This run uses the ASAP7 PDK with modified .lib files. The gates' delay, capacitance and power values were changed, so the results differ from those of the original ASAP7. The other PDK files (.lef, .gds, wire RC) are unchanged.

[src/rtl/partition_sweep_ctrl.sv]
// Exhaustive input sweep of one partition pair (exact vs approximate) with
// hardware error accumulation. Define PARTITION_SWEEP_WCE_EN to track worst-case error.
module partition_sweep_ctrl #(
  parameter int IN_W  = 7,
  parameter int OUT_W = 4,
  parameter int LAT   = 0
) (
  input  logic                               clk,
  input  logic                               rst_n,
  input  logic                               start,
  input  logic                               abort,
  output logic [IN_W-1:0]                    pi,
  input  logic [OUT_W-1:0]                   exact_po,
  input  logic [OUT_W-1:0]                   approx_po,
  output logic                               busy,
  output logic                               done,
  output logic                               result_valid,
  output logic [IN_W:0]                      err_count,
  output logic [IN_W+$clog2(OUT_W+1)-1:0]    bit_err_total,
  output logic [OUT_W-1:0]                   wce,
  output logic [IN_W-1:0]                    wce_vec
);

  // state  | meaning
  // IDLE   | waiting for start; results of the last sweep held
  // SWEEP  | issuing vectors 0 .. 2^IN_W-1 on pi
  // DRAIN  | waiting LAT cycles for the last responses
  // DONE   | one-cycle completion pulse
  typedef enum logic [1:0] {S_IDLE, S_SWEEP, S_DRAIN, S_DONE} state_t;

  localparam int             BW         = IN_W + $clog2(OUT_W + 1);
  localparam logic [IN_W-1:0] PI_MAX     = '1;
  localparam logic [1:0]     DRAIN_LOAD = 2'((LAT > 0) ? LAT - 1 : 0);

  state_t          state, state_next;
  logic [1:0]      drain_cnt;
  logic            clear_acc;
  logic            issue_vld;
  logic            acc_vld;
  logic [IN_W-1:0] acc_vec;
  logic            last_vec;

  assign last_vec = (pi == PI_MAX);

  always_ff @(posedge clk or negedge rst_n) begin
    if (!rst_n) state <= S_IDLE;
    else        state <= state_next;
  end

  always_comb begin
    state_next = state;
    case (state)
      S_IDLE:  if (start && !abort) state_next = S_SWEEP;
      S_SWEEP: begin
        if (abort)         state_next = S_IDLE;
        else if (last_vec) state_next = (LAT > 0) ? S_DRAIN : S_DONE;
      end
      S_DRAIN: begin
        if (abort)                state_next = S_IDLE;
        else if (drain_cnt == '0) state_next = S_DONE;
      end
      S_DONE:  state_next = S_IDLE;
      default: state_next = S_IDLE;
    endcase
  end

  always_comb begin
    busy      = 1'b0;
    done      = 1'b0;
    clear_acc = 1'b0;
    issue_vld = 1'b0;
    case (state)
      S_IDLE:  clear_acc = start && !abort;
      S_SWEEP: begin
        busy      = 1'b1;
        issue_vld = !abort;
      end
      S_DRAIN: busy = 1'b1;
      S_DONE:  done = 1'b1;
      default: ;
    endcase
  end

  always_ff @(posedge clk or negedge rst_n) begin
    if (!rst_n) begin
      pi        <= '0;
      drain_cnt <= '0;
    end else begin
      if (clear_acc)
        pi <= '0;
      else if (issue_vld && !last_vec)
        pi <= pi + 1'b1;

      if (issue_vld && last_vec)
        drain_cnt <= DRAIN_LOAD;
      else if (state == S_DRAIN && drain_cnt != '0)
        drain_cnt <= drain_cnt - 1'b1;
    end
  end

  // Valid/vector pipe aligns each issued vector with its response.
  generate
    if (LAT == 0) begin : g_nolat
      assign acc_vld = issue_vld;
      assign acc_vec = pi;
    end else begin : g_lat
      logic [LAT-1:0]  vld_q;
      logic [IN_W-1:0] vec_q [LAT];

      always_ff @(posedge clk or negedge rst_n) begin
        if (!rst_n) begin
          vld_q <= '0;
          for (int i = 0; i < LAT; i++) vec_q[i] <= '0;
        end else begin
          vld_q[0] <= issue_vld;
          vec_q[0] <= pi;
          for (int i = 1; i < LAT; i++) begin
            vld_q[i] <= vld_q[i-1];
            vec_q[i] <= vec_q[i-1];
          end
          if (abort) vld_q <= '0;
        end
      end

      assign acc_vld = vld_q[LAT-1] && !abort;
      assign acc_vec = vec_q[LAT-1];
    end
  endgenerate

  always_ff @(posedge clk or negedge rst_n) begin
    if (!rst_n) begin
      err_count     <= '0;
      bit_err_total <= '0;
      result_valid  <= 1'b0;
    end else begin
      if (clear_acc) begin
        err_count     <= '0;
        bit_err_total <= '0;
      end else if (acc_vld) begin
        if (exact_po != approx_po) err_count <= err_count + (IN_W+1)'(1);
        bit_err_total <= bit_err_total + BW'($countones(exact_po ^ approx_po));
      end

      if (clear_acc || (abort && state != S_DONE))
        result_valid <= 1'b0;
      else if (state_next == S_DONE)
        result_valid <= 1'b1;
    end
  end

`ifdef PARTITION_SWEEP_WCE_EN
  logic [OUT_W-1:0] abs_err;

  always_comb begin
    abs_err = (exact_po >= approx_po) ? (exact_po - approx_po) : (approx_po - exact_po);
  end

  // Strict compare keeps the first vector that reached the maximum.
  always_ff @(posedge clk or negedge rst_n) begin
    if (!rst_n) begin
      wce     <= '0;
      wce_vec <= '0;
    end else if (clear_acc) begin
      wce     <= '0;
      wce_vec <= '0;
    end else if (acc_vld && abs_err > wce) begin
      wce     <= abs_err;
      wce_vec <= acc_vec;
    end
  end
`else
  logic unused_acc_vec;
  assign unused_acc_vec = ^acc_vec;
  assign wce            = '0;
  assign wce_vec        = '0;
`endif

endmodule
[config.mk]
export PLATFORM = asap7
export DESIGN_NAME = partition_sweep_ctrl
export DESIGN_NICKNAME = d
export VERILOG_FILES = /design/src/rtl/partition_sweep_ctrl.sv
export SDC_FILE = /design/constraint.sdc
export NUM_CORES = 1
export LEC_CHECK = 0
export BUFFER_PORTS_ARGS = -buffer_cell BUFx2_ASAP7_75t_R
export CORE_AREA = 1 1 10.5 13.1
export CORNER = TC
export CTS_CLUSTER_DIAMETER = 25
export DETAILED_ROUTE_END_ITERATION = 10
export DIE_AREA = 0 0 11.5 14.1
export HOLD_SLACK_MARGIN = 5.0
export SKIP_LAST_GASP = 1
export SYNTH_ARGS = -nofsm -noshare
export SYNTH_HDL_FRONTEND = slang
export SYNTH_SLANG_ARGS = --single-unit
export TC_NLDM_LIB_FILES = /design/modified/asap7sc7p5t_AO_RVT_TT_nldm_211120.lib /design/modified/asap7sc7p5t_INVBUF_RVT_TT_nldm_220122.lib /design/modified/asap7sc7p5t_OA_RVT_TT_nldm_211120.lib /design/modified/asap7sc7p5t_SIMPLE_RVT_TT_nldm_211120.lib /design/modified/asap7sc7p5t_SEQ_RVT_TT_nldm_220123.lib
[constraint.sdc]
# times in ps, capacitances in fF
create_clock -name clk -period 675 [get_ports clk]
set_input_delay 0 -clock clk [delete_from_list [all_inputs] [get_ports clk]]
set_output_delay 0 -clock clk [all_outputs]
set_load 1 [all_outputs]
[asap7_excerpts/config.mk]
# Excerpt of asap7/config.mk
# A value set with ?= is a default, which the design's own settings replace.
export DONT_USE_CELLS          = *x1p*_ASAP7* *xp*_ASAP7*
export DONT_USE_CELLS          += SDF* ICG*
export PLACE_DENSITY ?= 0.60
export MIN_ROUTING_LAYER       ?= M2
export MIN_CLK_ROUTING_LAYER   ?= M4
export MAX_ROUTING_LAYER       ?= M7
[asap7_excerpts/tech.lef]
# Excerpt of asap7/lef/asap7_tech_1x_201209.lef
LAYER M1
  TYPE ROUTING ;
  DIRECTION VERTICAL ;
  PITCH 0.036 ;
  WIDTH 0.018 ;
END M1
LAYER M2
  TYPE ROUTING ;
  DIRECTION HORIZONTAL ;
  WIDTH 0.018 ;
  PITCH 0.045 0.036 ;
END M2
LAYER M3
  TYPE ROUTING ;
  DIRECTION VERTICAL ;
  PITCH 0.036 ;
  WIDTH 0.018 ;
END M3
LAYER M4
  TYPE ROUTING ;
  DIRECTION HORIZONTAL ;
  PITCH 0.048 ;
  WIDTH 0.024 ;
END M4
LAYER M5
  TYPE ROUTING ;
  DIRECTION VERTICAL ;
  PITCH 0.048 ;
  WIDTH 0.024 ;
END M5
LAYER M6
  TYPE ROUTING ;
  DIRECTION HORIZONTAL ;
  PITCH 0.064 ;
  WIDTH 0.032 ;
END M6
LAYER M7
  TYPE ROUTING ;
  DIRECTION VERTICAL ;
  PITCH 0.064 ;
  WIDTH 0.032 ;
  TYPE ROUTING ;
  DIRECTION VERTICAL ;
END M7
# Excerpt of asap7/lef/asap7sc7p5t_28_R_1x_220121a.lef
SITE asap7sc7p5t
  CLASS CORE ;
  SIZE 0.054 BY 0.270 ;
END asap7sc7p5t
[asap7_excerpts/setRC.tcl]
# Excerpt of asap7/setRC.tcl
# Resistance in kohm and capacitance in fF, per um of wire. Final timing uses extracted values instead.
set_layer_rc -layer M2 -resistance 4.62311E-02 -capacitance 1.84542E-01
set_layer_rc -layer M3 -resistance 3.63251E-02 -capacitance 1.53955E-01
set_layer_rc -layer M4 -resistance 2.03083E-02 -capacitance 1.89434E-01
set_layer_rc -layer M5 -resistance 1.93005E-02 -capacitance 1.71593E-01
set_layer_rc -layer M6 -resistance 1.18619E-02 -capacitance 1.76146E-01
set_layer_rc -layer M7 -resistance 1.25311E-02 -capacitance 1.47030E-01
set_wire_rc -signal -resistance 3.23151E-02 -capacitance 1.73323E-01
set_wire_rc -clock -resistance 5.13971E-02 -capacitance 1.44549E-01
[asap7_excerpts/modified/cells.lib]
/* modified .lib: these are not the original PDK's values */
/* An excerpt, not the whole library; the values are the modified ones that the flow read. It holds,
   for a selection of cell families, the type with the most instances after synthesis (run 1). It
   also covers part of the worst setup path after layout (run 1). Some of that path's arcs have
   their delay table, with only the index points near the path's slews and loads. Where several
   tables fit an arc's edges, the slowest sets its delay; tables that set no delay on this path are
   left out. Further tables are examples, with their first few index points only. All files have the
   units and conditions of the first. Everything else is left out. */
/* /design/modified/asap7sc7p5t_AO_RVT_TT_nldm_211120.lib (modified) */
library (asap7sc7p5t_AO_RVT_TT_nldm_211120) {
  delay_model : table_lookup;
  capacitive_load_unit (1,ff);
  leakage_power_unit : "1pW";
  time_unit : "1ps";
  voltage_unit : "1V";
  input_threshold_pct_fall : 50;
  input_threshold_pct_rise : 50;
  nom_voltage : 0.7;
  output_threshold_pct_fall : 50;
  output_threshold_pct_rise : 50;
  slew_lower_threshold_pct_fall : 10;
  slew_lower_threshold_pct_rise : 10;
  slew_upper_threshold_pct_fall : 90;
  slew_upper_threshold_pct_rise : 90;
  lu_table_template (delay_template_7x7_x1) {
    variable_1 : input_net_transition;
    variable_2 : total_output_net_capacitance;
  }
  cell (AO21x1_ASAP7_75t_R) {
    area : 0.08748;
    leakage_power () {
      value : 137.106;
    }
    pin (Y) {
      direction : output;
      function : "(A1 * A2) + (B)";
      timing () {
        related_pin : "A1";
        timing_sense : positive_unate;
        timing_type : combinational;
        cell_rise (delay_template_7x7_x1) {
          index_1 ("5, 10, 20");
          index_2 ("0.72, 1.44, 2.88");
          values ( \
            "15.8188, 18.9236, 24.5654", \
            "16.8699, 19.9732, 25.6098", \
            "18.8007, 21.9073, 27.5553" \
          );
        }
      }
    }
    pin (A1) {
      direction : input;
      capacitance : 0.650549;
      rise_capacitance : 0.650549;
      fall_capacitance : 0.64055;
    }
    pin (A2) {
      direction : input;
      capacitance : 0.666923;
      rise_capacitance : 0.666923;
      fall_capacitance : 0.666444;
    }
    pin (B) {
      direction : input;
      capacitance : 0.667762;
      rise_capacitance : 0.660477;
      fall_capacitance : 0.667762;
    }
  }
}
/* /design/modified/asap7sc7p5t_INVBUF_RVT_TT_nldm_220122.lib (modified) */
library (asap7sc7p5t_INVBUF_RVT_TT_nldm_211120) {
  lu_table_template (delay_template_7x7_x1) {
    variable_1 : input_net_transition;
    variable_2 : total_output_net_capacitance;
  }
  power_lut_template (power_template_7x7_x1) {
    variable_1 : input_transition_time;
    variable_2 : total_output_net_capacitance;
  }
  cell (BUFx2_ASAP7_75t_R) {
    area : 0.0729;
    leakage_power () {
      value : 136.426;
    }
    pin (Y) {
      direction : output;
      function : "A";
      timing () {
        related_pin : "A";
        timing_sense : positive_unate;
        timing_type : combinational;
        cell_rise (delay_template_7x7_x1) {
          index_1 ("5, 10, 20");
          index_2 ("1.44, 2.88, 5.76");
          values ( \
            "18.6816, 22.3392, 28.9302", \
            "20.6426, 24.2234, 30.9352", \
            "24.2064, 27.8114, 34.3733" \
          );
        }
      }
      internal_power () {
        related_pin : "A";
        rise_power (power_template_7x7_x1) {
          index_1 ("5, 10");
          index_2 ("1.44, 2.88");
          values ( \
            "0.154676, 0.162073", \
            "0.151432, 0.158214" \
          );
        }
      }
    }
    pin (A) {
      direction : input;
      capacitance : 0.438109;
      rise_capacitance : 0.438109;
      fall_capacitance : 0.438069;
    }
  }
  cell (INVx1_ASAP7_75t_R) {
    area : 0.04374;
    leakage_power () {
      value : 50.1356;
    }
    pin (Y) {
      direction : output;
      function : "!A";
      timing () {
        related_pin : "A";
        timing_sense : negative_unate;
        timing_type : combinational;
        cell_fall (delay_template_7x7_x1) {
          index_1 ("20, 40, 80");
          index_2 ("0.72, 1.44, 2.88");
          values ( \
            "8.287, 10.9669, 15.0894", \
            "10.8806, 14.6145, 20.1582", \
            "14.2332, 19.4487, 27.2212" \
          );
        }
      }
      internal_power () {
        related_pin : "A";
        rise_power (power_template_7x7_x1) {
          index_1 ("5, 10, 20");
          index_2 ("0.72, 1.44");
          values ( \
            "0.0838874, 0.0860823", \
            "0.0802035, 0.0822742", \
            "0.0789118, 0.0802208" \
          );
        }
      }
    }
    pin (A) {
      direction : input;
      capacitance : 0.632327;
      rise_capacitance : 0.632327;
      fall_capacitance : 0.63204;
    }
  }
}
/* /design/modified/asap7sc7p5t_OA_RVT_TT_nldm_211120.lib (modified) */
library (asap7sc7p5t_OA_RVT_TT_nldm_211120) {
  lu_table_template (delay_template_7x7_x1) {
    variable_1 : input_net_transition;
    variable_2 : total_output_net_capacitance;
  }
  cell (OAI21x1_ASAP7_75t_R) {
    area : 0.11664;
    leakage_power () {
      value : 172.305;
    }
    pin (Y) {
      direction : output;
      function : "(!A1 * !A2) + (!B)";
      timing () {
        related_pin : "A1";
        timing_sense : negative_unate;
        timing_type : combinational;
        cell_rise (delay_template_7x7_x1) {
          index_1 ("5, 10");
          index_2 ("0.72, 1.44, 2.88");
          values ( \
            "8.88518, 11.336, 16.2", \
            "10.1898, 12.6652, 17.5599" \
          );
        }
      }
    }
    pin (A1) {
      direction : input;
      capacitance : 1.00116;
      rise_capacitance : 1.00116;
      fall_capacitance : 0.987345;
    }
    pin (A2) {
      direction : input;
      capacitance : 0.857247;
      rise_capacitance : 0.857247;
      fall_capacitance : 0.85718;
    }
    pin (B) {
      direction : input;
      capacitance : 1.12562;
      rise_capacitance : 1.1237;
      fall_capacitance : 1.12562;
    }
  }
}
/* /design/modified/asap7sc7p5t_SIMPLE_RVT_TT_nldm_211120.lib (modified) */
library (asap7sc7p5t_SIMPLE_RVT_TT_nldm_211120) {
  lu_table_template (delay_template_7x7_x1) {
    variable_1 : input_net_transition;
    variable_2 : total_output_net_capacitance;
  }
  cell (AND2x4_ASAP7_75t_R) {
    area : 0.1458;
    pin (Y) {
      direction : output;
      function : "(A * B)";
      timing () {
        related_pin : "B";
        timing_sense : positive_unate;
        timing_type : combinational;
        cell_rise (delay_template_7x7_x1) {
          index_1 ("10, 20, 40");
          index_2 ("2.88, 5.76");
          values ( \
            "26.8379, 31.5996", \
            "31.0915, 35.8411", \
            "37.6026, 42.471" \
          );
        }
      }
    }
    pin (A) {
      direction : input;
      capacitance : 1.07396;
      rise_capacitance : 1.07396;
      fall_capacitance : 1.05015;
    }
    pin (B) {
      direction : input;
      capacitance : 1.03574;
      rise_capacitance : 1.03472;
      fall_capacitance : 1.03574;
    }
  }
  cell (AND3x1_ASAP7_75t_R) {
    area : 0.08748;
    leakage_power () {
      value : 73.5548;
    }
    pin (Y) {
      direction : output;
      function : "(A * B * C)";
    }
    pin (A) {
      direction : input;
      capacitance : 0.619243;
      rise_capacitance : 0.618557;
      fall_capacitance : 0.619243;
    }
    pin (B) {
      direction : input;
      capacitance : 0.580666;
      rise_capacitance : 0.580666;
      fall_capacitance : 0.568156;
    }
    pin (C) {
      direction : input;
      capacitance : 0.579904;
      rise_capacitance : 0.579904;
      fall_capacitance : 0.566241;
    }
  }
  cell (FAx1_ASAP7_75t_R) {
    area : 0.20412;
    leakage_power () {
      value : 335.259;
    }
    pin (CON) {
      direction : output;
      function : "(!A * !B) + (!A * !CI) + (!B * !CI)";
      timing () {
        related_pin : "CI";
        timing_sense : negative_unate;
        timing_type : combinational;
        when : "(!A * B)";
        cell_rise (delay_template_7x7_x1) {
          index_1 ("10, 20");
          index_2 ("1.44, 2.88");
          values ( \
            "28.7241, 41.412", \
            "32.1709, 44.8414" \
          );
        }
      }
    }
    pin (SN) {
      direction : output;
      function : "(A * B * !CI) + (A * !B * CI) + (!A * B * CI) + (!A * !B * !CI)";
      timing () {
        related_pin : "A";
        timing_sense : non_unate;
        timing_type : combinational;
        cell_rise (delay_template_7x7_x1) {
          index_1 ("40, 80, 160");
          index_2 ("0.72, 1.44");
          values ( \
            "47.4523, 62.2066", \
            "55.0342, 70.6214", \
            "65.7975, 83.699" \
          );
        }
      }
    }
    pin (A) {
      direction : input;
      capacitance : 1.73561;
      rise_capacitance : 1.73213;
      fall_capacitance : 1.73561;
    }
    pin (B) {
      direction : input;
      capacitance : 1.89687;
      rise_capacitance : 1.89607;
      fall_capacitance : 1.89687;
    }
    pin (CI) {
      direction : input;
      capacitance : 1.41974;
      rise_capacitance : 1.41768;
      fall_capacitance : 1.41974;
    }
  }
  cell (NAND2x1_ASAP7_75t_R) {
    area : 0.08748;
    leakage_power () {
      value : 125.905;
    }
    pin (Y) {
      direction : output;
      function : "(!A) + (!B)";
      timing () {
        related_pin : "A";
        timing_sense : negative_unate;
        timing_type : combinational;
        cell_rise (delay_template_7x7_x1) {
          index_1 ("5, 10");
          index_2 ("0.72, 1.44, 2.88");
          values ( \
            "12.4525, 16.0096, 22.9474", \
            "14.511, 18.1848, 25.0994" \
          );
        }
      }
    }
    pin (A) {
      direction : input;
      capacitance : 1.0991;
      rise_capacitance : 1.0991;
      fall_capacitance : 1.05891;
    }
    pin (B) {
      direction : input;
      capacitance : 1.09927;
      rise_capacitance : 1.09762;
      fall_capacitance : 1.09927;
    }
  }
  cell (NOR2x1_ASAP7_75t_R) {
    area : 0.08748;
    leakage_power () {
      value : 73.0359;
    }
    pin (Y) {
      direction : output;
      function : "(!A * !B)";
      timing () {
        related_pin : "A";
        timing_sense : negative_unate;
        timing_type : combinational;
        cell_rise (delay_template_7x7_x1) {
          index_1 ("5, 10, 20");
          index_2 ("0.72, 1.44, 2.88");
          values ( \
            "11.5852, 15.0874, 21.9867", \
            "13.4621, 16.9919, 23.9271", \
            "16.4421, 20.3699, 27.3423" \
          );
        }
      }
    }
    pin (A) {
      direction : input;
      capacitance : 1.11151;
      rise_capacitance : 1.06975;
      fall_capacitance : 1.11151;
    }
    pin (B) {
      direction : input;
      capacitance : 1.12907;
      rise_capacitance : 1.12907;
      fall_capacitance : 1.12633;
    }
  }
  cell (OR3x1_ASAP7_75t_R) {
    area : 0.08748;
    leakage_power () {
      value : 134.35;
    }
    pin (Y) {
      direction : output;
      function : "(A) + (B) + (C)";
    }
    pin (A) {
      direction : input;
      capacitance : 0.621084;
      rise_capacitance : 0.621084;
      fall_capacitance : 0.618883;
    }
    pin (B) {
      direction : input;
      capacitance : 0.580715;
      rise_capacitance : 0.56883;
      fall_capacitance : 0.580715;
    }
    pin (C) {
      direction : input;
      capacitance : 0.581015;
      rise_capacitance : 0.568022;
      fall_capacitance : 0.581015;
    }
  }
  cell (OR5x2_ASAP7_75t_R) {
    area : 0.13122;
    pin (Y) {
      direction : output;
      function : "(A) + (B) + (C) + (D) + (E)";
      timing () {
        related_pin : "E";
        timing_sense : positive_unate;
        timing_type : combinational;
        cell_fall (delay_template_7x7_x1) {
          index_1 ("10, 20");
          index_2 ("2.88, 5.76");
          values ( \
            "84.9869, 96.1403", \
            "87.6057, 98.7163" \
          );
        }
      }
    }
    pin (A) {
      direction : input;
      capacitance : 0.54296;
      rise_capacitance : 0.54296;
      fall_capacitance : 0.540709;
    }
    pin (B) {
      direction : input;
      capacitance : 0.492952;
      rise_capacitance : 0.480786;
      fall_capacitance : 0.492952;
    }
    pin (C) {
      direction : input;
      capacitance : 0.491016;
      rise_capacitance : 0.478635;
      fall_capacitance : 0.491016;
    }
    pin (D) {
      direction : input;
      capacitance : 0.49261;
      rise_capacitance : 0.479387;
      fall_capacitance : 0.49261;
    }
    pin (E) {
      direction : input;
      capacitance : 0.531503;
      rise_capacitance : 0.517338;
      fall_capacitance : 0.531503;
    }
  }
  cell (TIEHIx1_ASAP7_75t_R) {
    area : 0.04374;
    leakage_power () {
      value : 1.2188;
    }
    pin (H) {
      direction : output;
      function : "1";
    }
  }
  cell (XNOR2x2_ASAP7_75t_R) {
    area : 0.16038;
    leakage_power () {
      value : 281.479;
    }
    pin (Y) {
      direction : output;
      function : "(A * B) + (!A * !B)";
      timing () {
        related_pin : "B";
        timing_sense : negative_unate;
        timing_type : combinational;
        when : "!A";
        cell_rise (delay_template_7x7_x1) {
          index_1 ("20, 40, 80, 160");
          index_2 ("1.44, 2.88");
          values ( \
            "37.6305, 41.4315", \
            "43.3193, 47.1169", \
            "51.182, 54.9881", \
            "61.8158, 65.6354" \
          );
        }
      }
    }
    pin (A) {
      direction : input;
      capacitance : 0.982382;
      rise_capacitance : 0.978077;
      fall_capacitance : 0.982382;
    }
    pin (B) {
      direction : input;
      capacitance : 0.949751;
      rise_capacitance : 0.949751;
      fall_capacitance : 0.844128;
    }
  }
}
/* /design/modified/asap7sc7p5t_SEQ_RVT_TT_nldm_220123.lib (modified) */
library (asap7sc7p5t_SEQ_RVT_TT_nldm_220123) {
  lu_table_template (delay_template_7x7) {
    variable_1 : input_net_transition;
    variable_2 : total_output_net_capacitance;
  }
  power_lut_template (passive_power_template_7x1) {
    variable_1 : input_transition_time;
  }
  cell (DFFASRHQNx1_ASAP7_75t_R) {
    area : 0.37908;
    leakage_power () {
      value : 259.7;
    }
    pin (QN) {
      direction : output;
      function : "IQN";
      timing () {
        related_pin : "CLK";
        timing_sense : non_unate;
        timing_type : rising_edge;
        cell_fall (delay_template_7x7) {
          index_1 ("20, 40");
          index_2 ("1.44, 2.88, 5.76");
          values ( \
            "85.3428, 97.6134, 115.746", \
            "92.9906, 105.265, 123.403" \
          );
        }
      }
    }
    pin (CLK) {
      direction : input;
      capacitance : 0.499931;
      rise_capacitance : 0.499931;
      fall_capacitance : 0.497984;
      internal_power () {
        when : "(!D * !RESETN * !SETN * !QN)";
        rise_power (passive_power_template_7x1) {
          index_1 ("5, 10, 20");
          values ( \
            "0.202931, 0.200722, 0.197013" \
          );
        }
      }
    }
    pin (D) {
      direction : input;
      capacitance : 0.606613;
      rise_capacitance : 0.606613;
      fall_capacitance : 0.603455;
    }
    pin (RESETN) {
      direction : input;
      capacitance : 0.798973;
      rise_capacitance : 0.798973;
      fall_capacitance : 0.79631;
    }
    pin (SETN) {
      direction : input;
      capacitance : 1.16581;
      rise_capacitance : 1.16342;
      fall_capacitance : 1.16581;
    }
    ff (IQN,IQNN) {
      clear : "!SETN";
      clocked_on : "CLK";
      next_state : "!D";
      preset : "!RESETN";
    }
  }
}
The following results are with the modified .lib, not the original.
The excerpt's cells in the synthesized netlist (run 1)
{"lib_cell": "INVx1", "n": 35, "area_um2": 1.531}
{"lib_cell": "DFFASRHQNx1", "n": 30, "area_um2": 11.372}
{"lib_cell": "BUFx2", "n": 23, "area_um2": 1.677}
{"lib_cell": "AND3x1", "n": 16, "area_um2": 1.400}
{"lib_cell": "OR3x1", "n": 13, "area_um2": 1.137}
{"lib_cell": "AO21x1", "n": 9, "area_um2": 0.787}
{"lib_cell": "OAI21x1", "n": 8, "area_um2": 0.933}
{"lib_cell": "XNOR2x2", "n": 7, "area_um2": 1.123}
{"lib_cell": "NAND2x1", "n": 7, "area_um2": 0.612}
{"lib_cell": "FAx1", "n": 3, "area_um2": 0.612}
{"lib_cell": "NOR2x1", "n": 3, "area_um2": 0.262}
{"lib_cell": "AND2x4", "n": 1, "area_um2": 0.146}
{"lib_cell": "OR5x2", "n": 1, "area_um2": 0.131}
{"lib_cell": "TIEHIx1", "n": 1, "area_um2": 0.044}
{"lib_cell": "other types (17)", "n": 43, "area_um2": 4.651}
{"lib_cell": "all cells", "n": 200, "area_um2": 26.419}

Slew, load and delay along the final worst setup path (run 1)
Loads are pin plus wire capacitance. Wire resistance can move a delay away from a plain table lookup.
{"block": "layout_path_start", "path_kind": "register -> register", "launch_clock_arrival_ps": 57.9}
{"lib_cell": "DFFASRHQNx1", "arc": "CLK -> QN", "edge_in_out": "rise -> fall", "wire_delay_in_ps": 0.0, "input_transition_ps": 21.2, "load_cap_fF": 2.53, "cell_delay_ps": 94.9, "t_out_ps": 152.8}
{"lib_cell": "FAx1", "arc": "A -> SN", "edge_in_out": "fall -> rise", "wire_delay_in_ps": 0.2, "input_transition_ps": 48.8, "load_cap_fF": 0.69, "cell_delay_ps": 48.5, "t_out_ps": 201.5}
{"lib_cell": "INVx1", "arc": "A -> Y", "edge_in_out": "rise -> fall", "wire_delay_in_ps": 0.0, "input_transition_ps": 44.2, "load_cap_fF": 1.80, "cell_delay_ps": 16.5, "t_out_ps": 218.1}
{"lib_cell": "FAx1", "arc": "A -> CON", "edge_in_out": "fall -> rise", "wire_delay_in_ps": 0.1, "input_transition_ps": 18.8, "load_cap_fF": 0.80, "cell_delay_ps": 26.9, "t_out_ps": 245.1}
{"lib_cell": "INVx1", "arc": "A -> Y", "edge_in_out": "rise -> fall", "wire_delay_in_ps": 0.1, "input_transition_ps": 39.3, "load_cap_fF": 1.45, "cell_delay_ps": 14.5, "t_out_ps": 259.7}
{"lib_cell": "FAx1", "arc": "CI -> CON", "edge_in_out": "fall -> rise", "wire_delay_in_ps": 0.1, "input_transition_ps": 15.9, "load_cap_fF": 1.66, "cell_delay_ps": 32.7, "t_out_ps": 292.5}
{"lib_cell": "INVx1", "arc": "A -> Y", "edge_in_out": "rise -> fall", "wire_delay_in_ps": 0.1, "input_transition_ps": 58.0, "load_cap_fF": 0.64, "cell_delay_ps": 11.9, "t_out_ps": 304.5}
{"lib_cell": "OR5x2", "arc": "E -> Y", "edge_in_out": "fall -> fall", "wire_delay_in_ps": 0.0, "input_transition_ps": 13.3, "load_cap_fF": 5.08, "cell_delay_ps": 94.1, "t_out_ps": 398.6}
{"lib_cell": "OR5x1", "arc": "D -> Y", "edge_in_out": "fall -> fall", "wire_delay_in_ps": 0.6, "input_transition_ps": 49.2, "load_cap_fF": 3.16, "cell_delay_ps": 89.9, "t_out_ps": 489.1}
{"lib_cell": "XNOR2x2", "arc": "B -> Y", "edge_in_out": "fall -> rise", "wire_delay_in_ps": 0.2, "input_transition_ps": 48.0, "load_cap_fF": 1.08, "cell_delay_ps": 43.9, "t_out_ps": 533.2}
{"lib_cell": "AND2x4", "arc": "B -> Y", "edge_in_out": "rise -> rise", "wire_delay_in_ps": 0.1, "input_transition_ps": 13.3, "load_cap_fF": 0.69, "cell_delay_ps": 24.6, "t_out_ps": 557.9}
{"block": "layout_capture", "t_arrival_ps": 557.9, "required_time_ps": 711.9, "path_slack_ps": 153.9}

The following results are with the modified .lib, not the original.
==> results.yml, run 1 <==
synthesis:
  yosysTopAreaCell: "DFFASRHQNx1"
  synth-main-ff-cell: "DFFASRHQNx1"
  async_reset_ff_share_pct: 100
  synthDominantCellAreaShare_pct: 43.0
  ys_ff_latch: 30
  ys_types: 31
  yosysSeqAreaShare_pct: 43.0
  synthCells: 200
  netlist_area_um2: 26.4
  ys_top_cells_by_area: "DFFASRHQNx1 (43%), BUFx2 (6.3%), INVx1 (5.8%)"
  avgSynthCellArea_um2: 0.132
  yosys_warnings: 1
setup_path:
  path_cells: "FAx1 > INVx1 > FAx1 > INVx1 > FAx1 > INVx1 > OR5x2 > OR5x1 > XNOR2x2 > AND2x4"
  r2r_start: "bit_err_total[0]$_DFFE_PN0P_"
  slowest_delay_ps: 95
  r2r_slack_ps: 154
  critical_path_class: "reg -> reg"
  crit_fanout: 7
  startpoint_type: "register"
  required_ps: 712
  r2r_end: "bit_err_total[8]$_DFFE_PN0P_"
  reg2reg_depth: 10
  worstSetupEndpointType: "register"
  arrival_ps: 558
  crit_slowest_cell: "DFFASRHQNx1"
power:
  switching_share_pct: 40.1
  irDropWorstVdd_mv: 0.854
  p_int_mw: 0.0648
  power.leakage_nw: 24.1
  power_density_nw_per_um2: 3270
  clockPowerShare_pct: 32.2
  comb_power_share_pct: 34.2
  power.switching_mw: 0.0435
  seq_power_share_pct: 33.6
global_routing:
  grt_remaining_overflow: 0
  grt_pass1_vias: 1820
  track_usage_pct: 4.18
  grt_max_degree: 31
  grt_pass1_wl_um: 858
sta:
  final.setup.tns_ps: 0
  timing.clock.skew_ps: 3.41
  rsz0062_at_grt: "no"
  period_minus_slack_ps: 521
  slew_violations: 0
  max_freq_mhz: 1920
  slew_headroom_pct: 51.0
  final.period_utilization_pct: 77.2
  setup_viol: 0
  worstMarginPinSlew_ps: 157
  hold_viol_final: 0
layout:
  design_area_um2: 33.2
  fillers: 569
  layout_common_cells: "BUFx2 (49), INVx1 (35), DFFASRHQNx1 (30), TIEHIx1 (30), AND3x1 (16)"
  multi_input_area_um2: 11.4
  ff_latch_area_um2: 11.4
  nets: 286
  area.growth.synth_to_final_pct: 25.5
  layout_commonest_cell: "BUFx2"
  antenna_cells: 0
  layout-drive-gt1-share_pct: 33.0
drt:
  final_antenna_net_count: 0
  drc: 0
  wire_per_inst_um: 1.50
  drt_pass1_iterations: 2
  routed_via_density: 5.26
  routed_wl_um: 537
  via_count: 1883
  drtIter0Drc: 32
placement:
  portBuffers: 39
  postPlaceCellArea_um2: 31.7
  place_hpwl_um: 407
  place_congestion: 0.529
die:
  die_y_um: 14.1
  ios: 51
  die_area_um2: 162
  start_util_pct: 23.5
  num_rows: 44
  core_area_um2: 112
  fp.dieW_um: 11.5
run_status:
  status: "finished clean"
job:
  drv_cap: 0
clock_network:
  cts_tree: "done"
  cts_made_buffers: 5
  clk_path_buf_depth: 2
  cts_setup_buffers: 0
  cts.sinks: 30
  cts_resized: 0
  htree_num_levels: 2
  clkTransAtPathRegs_ps: 21
  cts-root-buf: "BUFx4"
  clock_latency_ps: 58
min_path:
  hp-class: "in -> async"
[through the flow]
stage / setup WS [ps] / power (mW) / hold slack, ps / util, % / std cells
2_1_floorplan: 177 / 0.0645 / -28.6 / - / 239
3_3_place_gp: 165 / 0.0723 / 22.8 / 28.2 / 342
3_5_place_dp: 158 / 0.0725 / 23.0 / 28.2 / 342
4_1_cts: 154 / 0.110 / 6.03 / 29.5 / 358
5_1_grt: 137 / 0.114 / 9.10 / 29.5 / 358
6_report: 154 / 0.108 / 2.88 / 29.5 / 358
[synthesized netlist by cell type, types with 3 or more instances]
cell type    number
AO21x1            9
OR5x1             4
NAND2x1           7
OR2x2             5
OA21x2            4
AOI21x1           4
AND4x1            3
NOR2x1            3
AND3x1           16
AND2x2            4
OA211x2           6
XNOR2x2           7
OR4x1             4
FAx1              3
BUFx2            23
OAI21x1           8
OR3x1            13
INVx1            35
DFFASRHQNx1      30
[state kept, by name (all words and copies together) (netlist names)]
signal / flops
result_valid: 1
err_count: 8
pi: 7
bit_err_total: 10
drain_cnt: 2
state: 2
[critical path: cells and delay by family (launching register included)]
kind                     cells  cell delay (ps)
AND/OR/NAND/NOR              3              209
adder cells (fa/ha/maj)      3              108
flip-flops                   1               95
XOR/XNOR                     1               44
buffers and inverters        3               43
[power groups by stage]
stage	Sequential, mW	Clock, mW	Combinational, mW
after floorplan	0.0357	0	0.0288
after global routing	0.0369	0.0376	0.0399
after global placement	0.0372	0	0.0352
after detailed placement	0.0372	0	0.0352
after CTS	0.0365	0.0357	0.0375
final	0.0364	0.0348	0.0371
[worst max-delay path by stage]
| stage | depth (start not counted) | end | slack [ps] | start |
|---|---|---|---|---|
| after floorplan | 10 | bit_err_total[8]$_DFFE_PN0P_ | 177 | bit_err_total[0]$_DFFE_PN0P_ |
| after detailed placement | 10 | bit_err_total[8]$_DFFE_PN0P_ | 158 | bit_err_total[0]$_DFFE_PN0P_ |
| after CTS | 10 | bit_err_total[8]$_DFFE_PN0P_ | 154 | bit_err_total[0]$_DFFE_PN0P_ |
| after global placement | 10 | bit_err_total[8]$_DFFE_PN0P_ | 165 | bit_err_total[0]$_DFFE_PN0P_ |
| final | 10 | bit_err_total[8]$_DFFE_PN0P_ | 154 | bit_err_total[0]$_DFFE_PN0P_ |
| after global routing | 10 | bit_err_total[8]$_DFFE_PN0P_ | 137 | bit_err_total[0]$_DFFE_PN0P_ |
[what timing repair did]
item / 4_1_cts / 5_1_grt
setup endpoints to repair: 0 / 0
endpoints found under the hold margin: 34 / 0
hold buffers: 10 / 0
[layer usage]
metal / global-route usage (%) / wire length [µm] / vias to the layer above
M1: - / - / 732
M2: 8.57 / 202 / 1022
M3: 8.18 / 261 / 104
M4: 2.37 / 56 / 25
M5: 1.38 / 17 / 0
M6: 0 / 0 / 0
M7: 0 / 0 / -
[logic make-up (layout without fill, tap and decap cells)]
| kind of cell | after synthesis | in the layout | synth area share (%) |
|---|---|---|---|
| flops | 30 | 30 | 43.0 |
| other cells | 2 | 41 | 0.331 |
| simple gates | 64 | 64 | 22.7 |
| buf+inv | 61 | 92 | 13.4 |
| fa+ha+maj | 3 | 3 | 2.32 |
| compound gates | 32 | 32 | 13.4 |
| xor+xnor | 8 | 8 | 4.86 |
[final cells by class]
type	count	share of cell area, %
flip-flops and latches	30	34.3
clock buffers	6	2.15
well taps	88	7.74
inverters	36	4.93
repair buffers	50	11.0
multi-input cells	107	34.4
tie cells	41	5.41
(Power assumes the default switching activity.)
==> run 2, diff against run 1 <==
--- a/config.mk
+++ b/config.mk
@@ -5,12 +5,13 @@
 export SDC_FILE = /design/constraint.sdc
 export NUM_CORES = 1
 export LEC_CHECK = 0
+export ABC_AREA = 1
 export BUFFER_PORTS_ARGS = -buffer_cell BUFx2_ASAP7_75t_R
-export CORE_AREA = 1 1 10.5 13.1
+export CORE_AREA = 1 1 11.4 14.2
 export CORNER = TC
 export CTS_CLUSTER_DIAMETER = 25
 export DETAILED_ROUTE_END_ITERATION = 10
-export DIE_AREA = 0 0 11.5 14.1
+export DIE_AREA = 0 0 12.4 15.2
 export HOLD_SLACK_MARGIN = 5.0
 export SKIP_LAST_GASP = 1
 export SYNTH_ARGS = -nofsm -noshare
==> constraint.sdc (replaced) <==
# times in ps, capacitances in fF
create_clock -name clk -period 510 [get_ports clk]
set_input_delay 0 -clock clk [delete_from_list [all_inputs] [get_ports clk]]
set_output_delay 0 -clock clk [all_outputs]
set_load 1 [all_outputs]
The following results are with the modified .lib, not the original.
==> run 2 against run 1 <==
  * Sequential cell count is the same
  * Sequential power grew 97%
  * Cell count grew 16%
  * Via count grew 14%
  * Clock power grew 27%
  * First-iteration DRC count grew 72%
  * Global-route usage is essentially flat
  * Highest routed layer unchanged
==> results.yml, run 2 <==
setup_path:
  r2r_end: "bit_err_total[9]$_DFFE_PN0P_"
  path_buf_inv: 3
  r2r_start: "bit_err_total[0]$_DFFE_PN0P_"
  r2r_slack_ps: 73
  crit_end: "bit_err_total[9]$_DFFE_PN0P_"
  worstSetupEndpointType: "register"
  critPathLaunch: "bit_err_total[0]$_DFFE_PN0P_"
  required_ps: 544
  startpoint_type: "register"
  crit_slowest_cell: "DFFASRHQNx1"
  critical_path_class: "reg -> reg"
  arrival_ps: 472
  cp.depth: 12
  crit_fanout: 4
  path_cells: "FAx1 > INVx1 > FAx1 > INVx1 > FAx1 > INVx1 > NOR2x1 > NAND2x1 > NOR2x1 > AND3x1 > OAI21x1 > OAI21x1"
  reg2reg_depth: 12
  path_delay_family: "simple AND/OR/NAND/NOR gates"
  slowest_delay_ps: 94
synthesis:
  yosysMostFrequentCell: "INVx1"
  ys_ff_latch: 30
  yosys_warnings: 1
  yosysTopAreaCell: "DFFASRHQNx1"
  ys_top_cells_by_area: "DFFASRHQNx1 (36%), OAI21x1 (11%), NAND2x1 (7.4%)"
  synthDominantCellAreaShare_pct: 35.8
  avgSynthCellArea_um2: 0.127
  synthCells: 249
  yosysSeqAreaShare_pct: 35.8
  netlist_area_um2: 31.7
  async_reset_ff_share_pct: 100
  synth_common_cells: "INVx1 (44), OAI21x1 (31), DFFASRHQNx1 (30)"
  ys_types: 30
  synth-main-ff-cell: "DFFASRHQNx1"
clock_network:
  cts_made_buffers: 5
  clk_path_buf_depth: 2
  cts_tree: "done"
  cts_resized: 0
  cts.sinks: 30
  clock_latency_ps: 58
  cts-root-buf: "BUFx4"
  htree_num_levels: 2
  clkTransAtPathRegs_ps: 22
  cts_setup_buffers: 0
  cts_hold_buf: 7
job:
  drv_cap: 0
power:
  power_mw: 0.229
  power.leakage_nw: 28.6
  power_density_nw_per_um2: 5950
  irDropWorstVdd_mv: 1.53
placement:
  place_hpwl_um: 484
  place_ws_ps: 68.3
  portBuffers: 39
  postPlaceCellArea_um2: 37.2
  place_congestion: 0.518
drt:
  drtIter0Drc: 55
  routed_via_density: 5.18
  wire_per_inst_um: 1.47
  routed_wl_um: 613
  drt_pass1_iterations: 2
  final_antenna_net_count: 0
  drc: 0
  via_count: 2156
global_routing:
  grt_pass1_wl_mm: 1.01
  grt_pass1_vias: 2124
  track_usage_pct: 4.19
  grt_max_degree: 31
  grt_remaining_overflow: 0
sta:
  final.period_utilization_pct: 85.8
  rsz0062_at_grt: "no"
  slew_violations: 0
  setup_ws_ps: 72.5
  slew_headroom_pct: 45.8
  period_minus_slack_ps: 437
  hold_viol_final: 0
  max_freq_mhz: 2290
  timing.clock.skew_ps: 2.70
  worstMarginPinSlew_ps: 174
  final.setup.tns_ps: 0
  setup_viol: 0
layout:
  layout-drive-gt1-share_pct: 28.1
  largest_register: "bit_err_total"
  reg.largest.list: "bit_err_total: 10 flops, err_count: 8 flops, pi: 7 flops"
  design_area_um2: 38.4
  layout_common_cells: "BUFx2 (46), INVx1 (44), OAI21x1 (31), DFFASRHQNx1 (30), TIEHIx1 (30)"
  largest_reg_flops: 10
  layout_commonest_cell: "BUFx2"
  nets: 335
  area.growth.synth_to_final_pct: 21.0
  antenna_cells: 0
min_path:
  hp-class: "in -> async"
die:
  num_rows: 48
  ios: 51
  start_util_pct: 23.6
  core_area_um2: 134
  die_area_um2: 188
  fp.dieW_um: 12.4
  die_y_um: 15.2
run_status:
  status: "finished clean"
[run 2: routing by layer]
metal,track usage (%),wire [µm],vias to the layer above
M4,1.74,43,24
M6,0,0,0
M3,8.58,307,83
M7,0,0,-
M2,8.98,246,1197
M1,-,-,852
M5,1.11,15,0
[run 2: metrics by stage]
stage | instances | hold slack [ps] | utilization [%]
6_report | 416 | 2.78 | 28.6
5_1_grt | 416 | 7.48 | 28.6
4_1_cts | 416 | 5.91 | 28.6
3_5_place_dp | 402 | 23.0 | 27.7
3_3_place_gp | 402 | 22.5 | 27.7
2_1_floorplan | 288 | -28.6 | -
[run 2: worst min-delay path, delay by kind of cell]
kind / cells / cell delay (ps)
buffers and inverters: 4 / 118
[run 2: worst min-delay path by stage]
stage	end	slack, ps	depth (start not counted)
floorplan	bit_err_total[0]$_DFFE_PN0P_	-29	0
global placement	state[0]$_DFF_PN0_	22	2
detailed placement	state[0]$_DFF_PN0_	23	2
CTS	err_count[5]$_DFFE_PN0P_	6	4
global route	err_count[5]$_DFFE_PN0P_	7	4
finish	err_count[5]$_DFFE_PN0P_	3	4
[run 2: power breakdown]
part | internal (mW) | switching, mW
clock network | 0.0207 | 0.0235
registers | 0.0531 | 0.0184
logic | 0.0475 | 0.0653
total | 0.121 | 0.107
[run 2: cell type report]
| type | count | area [µm²] |
|---|---|---|
| Clock buffer | 7 | 0.685 |
| Fill cell | 665 | 96.0 |
| Inverter | 53 | 2.51 |
| Multi-Input combinational cell | 142 | 15.8 |
| Sequential cell | 30 | 11.4 |
| Tap cell | 96 | 2.80 |
| Tie cell | 41 | 1.79 |
| Timing Repair Buffer | 47 | 3.44 |
[run 2: logic make-up (layout without fill, tap and decap cells)]
kind of cell | Yosys count | count (layout) | synth area share [%]
buf+inv | 75 | 107 | 14.1
simple gates | 69 | 69 | 22.6
compound gates | 62 | 62 | 21.2
flops | 30 | 30 | 35.8
xor+xnor | 8 | 8 | 4.04
fa+ha+maj | 3 | 3 | 1.93
other cells | 2 | 41 | 0.276
==> run 3, diff against run 2 <==
--- a/config.mk
+++ b/config.mk
@@ -9,6 +9,7 @@
 export BUFFER_PORTS_ARGS = -buffer_cell BUFx2_ASAP7_75t_R
 export CORE_AREA = 1 1 11.4 14.2
 export CORNER = TC
+export CTS_BUF_LIST = BUFx4_ASAP7_75t_R BUFx8_ASAP7_75t_R
 export CTS_CLUSTER_DIAMETER = 25
 export DETAILED_ROUTE_END_ITERATION = 10
 export DIE_AREA = 0 0 12.4 15.2
The following results are with the modified .lib, not the original.
==> run 3 against run 2 <==
  * Power grew 0.29%
  * Global-route usage stayed put
  * Sequential power about the same
  * Via count shrank 2.4%
  * Clock skew is 0.17 ps lower
  * Critical path type unchanged
  * Largest cell class unchanged
==> results.yml, run 3 (synthesis results as in run 2) <==
clock_network:
  clock_latency_ps: 58
  cts_made_buffers: 5
  cts_resized: 0
  cts.sinks: 30
  clk_path_buf_depth: 2
  cts_setup_buffers: 0
  cts_hold_buf: 7
  cts-root-buf: "BUFx4"
  htree_num_levels: 2
  clkTransAtPathRegs_ps: 22
  cts_tree: "done"
drt:
  wire_per_inst_um: 1.47
  m4_length_um: 42
  routed_wl_um: 611
  routed_via_density: 5.06
  drt_pass1_iterations: 3
  final_antenna_net_count: 0
  drc: 0
  drtIter0Drc: 56
  via_count: 2104
  wl_m2_um: 245
  wl_m3_um: 307
layout:
  antenna_cells: 0
  nets: 335
  layout_common_cells: "BUFx2 (46), INVx1 (44), OAI21x1 (31), DFFASRHQNx1 (30), TIEHIx1 (30)"
  largest_reg_flops: 10
  area.growth.synth_to_final_pct: 21.1
  design_area_um2: 38.4
  reg.largest.list: "bit_err_total: 10 flops, err_count: 8 flops, pi: 7 flops"
  largest_register: "bit_err_total"
  layout-drive-gt1-share_pct: 28.1
  layout_commonest_cell: "BUFx2"
die:
  ios: 51
  start_util_pct: 23.6
  die_y_um: 15.2
  num_rows: 48
  fp.dieW_um: 12.4
  die_area_um2: 188
  core_area_um2: 134
placement:
  place_congestion: 0.518
  postPlaceCellArea_um2: 37.2
  place_hpwl_um: 484
  place_ws_ps: 68.3
  portBuffers: 39
run_status:
  status: "finished clean"
setup_path:
  r2r_end: "bit_err_total[9]$_DFFE_PN0P_"
  required_ps: 544
  startpoint_type: "register"
  critical_path_class: "reg -> reg"
  reg2reg_depth: 12
  worstSetupEndpointType: "register"
  crit_fanout: 4
  arrival_ps: 470
  r2r_start: "bit_err_total[0]$_DFFE_PN0P_"
  r2r_slack_ps: 74
power:
  irDropWorstVdd_mv: 1.43
  power.leakage_nw: 28.6
  power_density_nw_per_um2: 5970
sta:
  period_minus_slack_ps: 436
  max_freq_mhz: 2290
  final.setup.tns_ps: 0
  hold_slack_ps: 3.10
  timing.clock.skew_ps: 2.53
  setup_ws_ps: 73.9
  setup_viol: 0
  slew_violations: 0
  final.period_utilization_pct: 85.5
  slew_headroom_pct: 45.9
  worstMarginPinSlew_ps: 173
  hold_viol_final: 0
  rsz0062_at_grt: "no"
global_routing:
  grt_pass1_wl_mm: 1.01
  track_usage_pct: 4.19
  grt_max_degree: 31
  grt_pass1_vias: 2125
  grt_remaining_overflow: 0
job:
  drv_cap: 0
min_path:
  hp-class: "in -> async"
run 3: cell types whose count changed in the layout (fill, tap and decap cells not counted):
cell / previous run / this run
BUFx3: 3 / 1
BUFx4: 5 / 7
run 3: area by class of cell:
cell class / count / area, µm²
clock buffer: 7 / 0.714
fill: 669 / 96.0
inverter: 53 / 2.51
multi-input combinational: 142 / 15.8
sequential: 30 / 11.4
tap: 96 / 2.80
tie: 41 / 1.79
timing repair buffer: 47 / 3.44
run 3: metal layers:
metal / up-vias / track usage (%) / part of all wire [%]
M5: 0 / 1.11 / 2.5
M1: 852 / - / -
M3: 71 / 8.58 / 50
M6: 0 / 0 / 0
M4: 24 / 1.74 / 6.9
M7: - / 0 / 0
M2: 1157 / 8.98 / 40
run 3: critical path, stage by stage (launching register included):
cell	delay [ps]
DFFASRHQNx1	94
FAx1	49
INVx1	17
FAx1	27
INVx1	15
FAx1	43
INVx1	18
NOR2x1	25
NAND2x1	27
NOR2x1	31
AND3x1	44
OAI21x1	10
OAI21x1	11
run 3: how the worst max path moves through the flow:
stage,slack [ps],cells past startpoint,start,endpoint
floorplan,89,12,bit_err_total[0]$_DFFE_PN0P_,bit_err_total[9]$_DFFE_PN0P_
global placement,75,12,bit_err_total[0]$_DFFE_PN0P_,bit_err_total[9]$_DFFE_PN0P_
detailed placement,68,12,bit_err_total[0]$_DFFE_PN0P_,bit_err_total[9]$_DFFE_PN0P_
CTS,73,12,bit_err_total[0]$_DFFE_PN0P_,bit_err_total[9]$_DFFE_PN0P_
global route,58,12,bit_err_total[0]$_DFFE_PN0P_,bit_err_total[9]$_DFFE_PN0P_
finish,74,12,bit_err_total[0]$_DFFE_PN0P_,bit_err_total[9]$_DFFE_PN0P_
run 3: metrics by stage:
step	cells	power [mW]	util, %
4_1_cts	416	0.233	28.6
3_3_place_gp	402	0.184	27.7
6_report	416	0.229	28.6
2_1_floorplan	288	0.164	-
3_5_place_dp	402	0.185	27.7
5_1_grt	416	0.243	28.6
run 3: power by group:
group	switching (mW)	internal (mW)
logic	0.0652	0.0475
clock network	0.0231	0.0219
registers	0.0184	0.0531
total	0.107	0.122
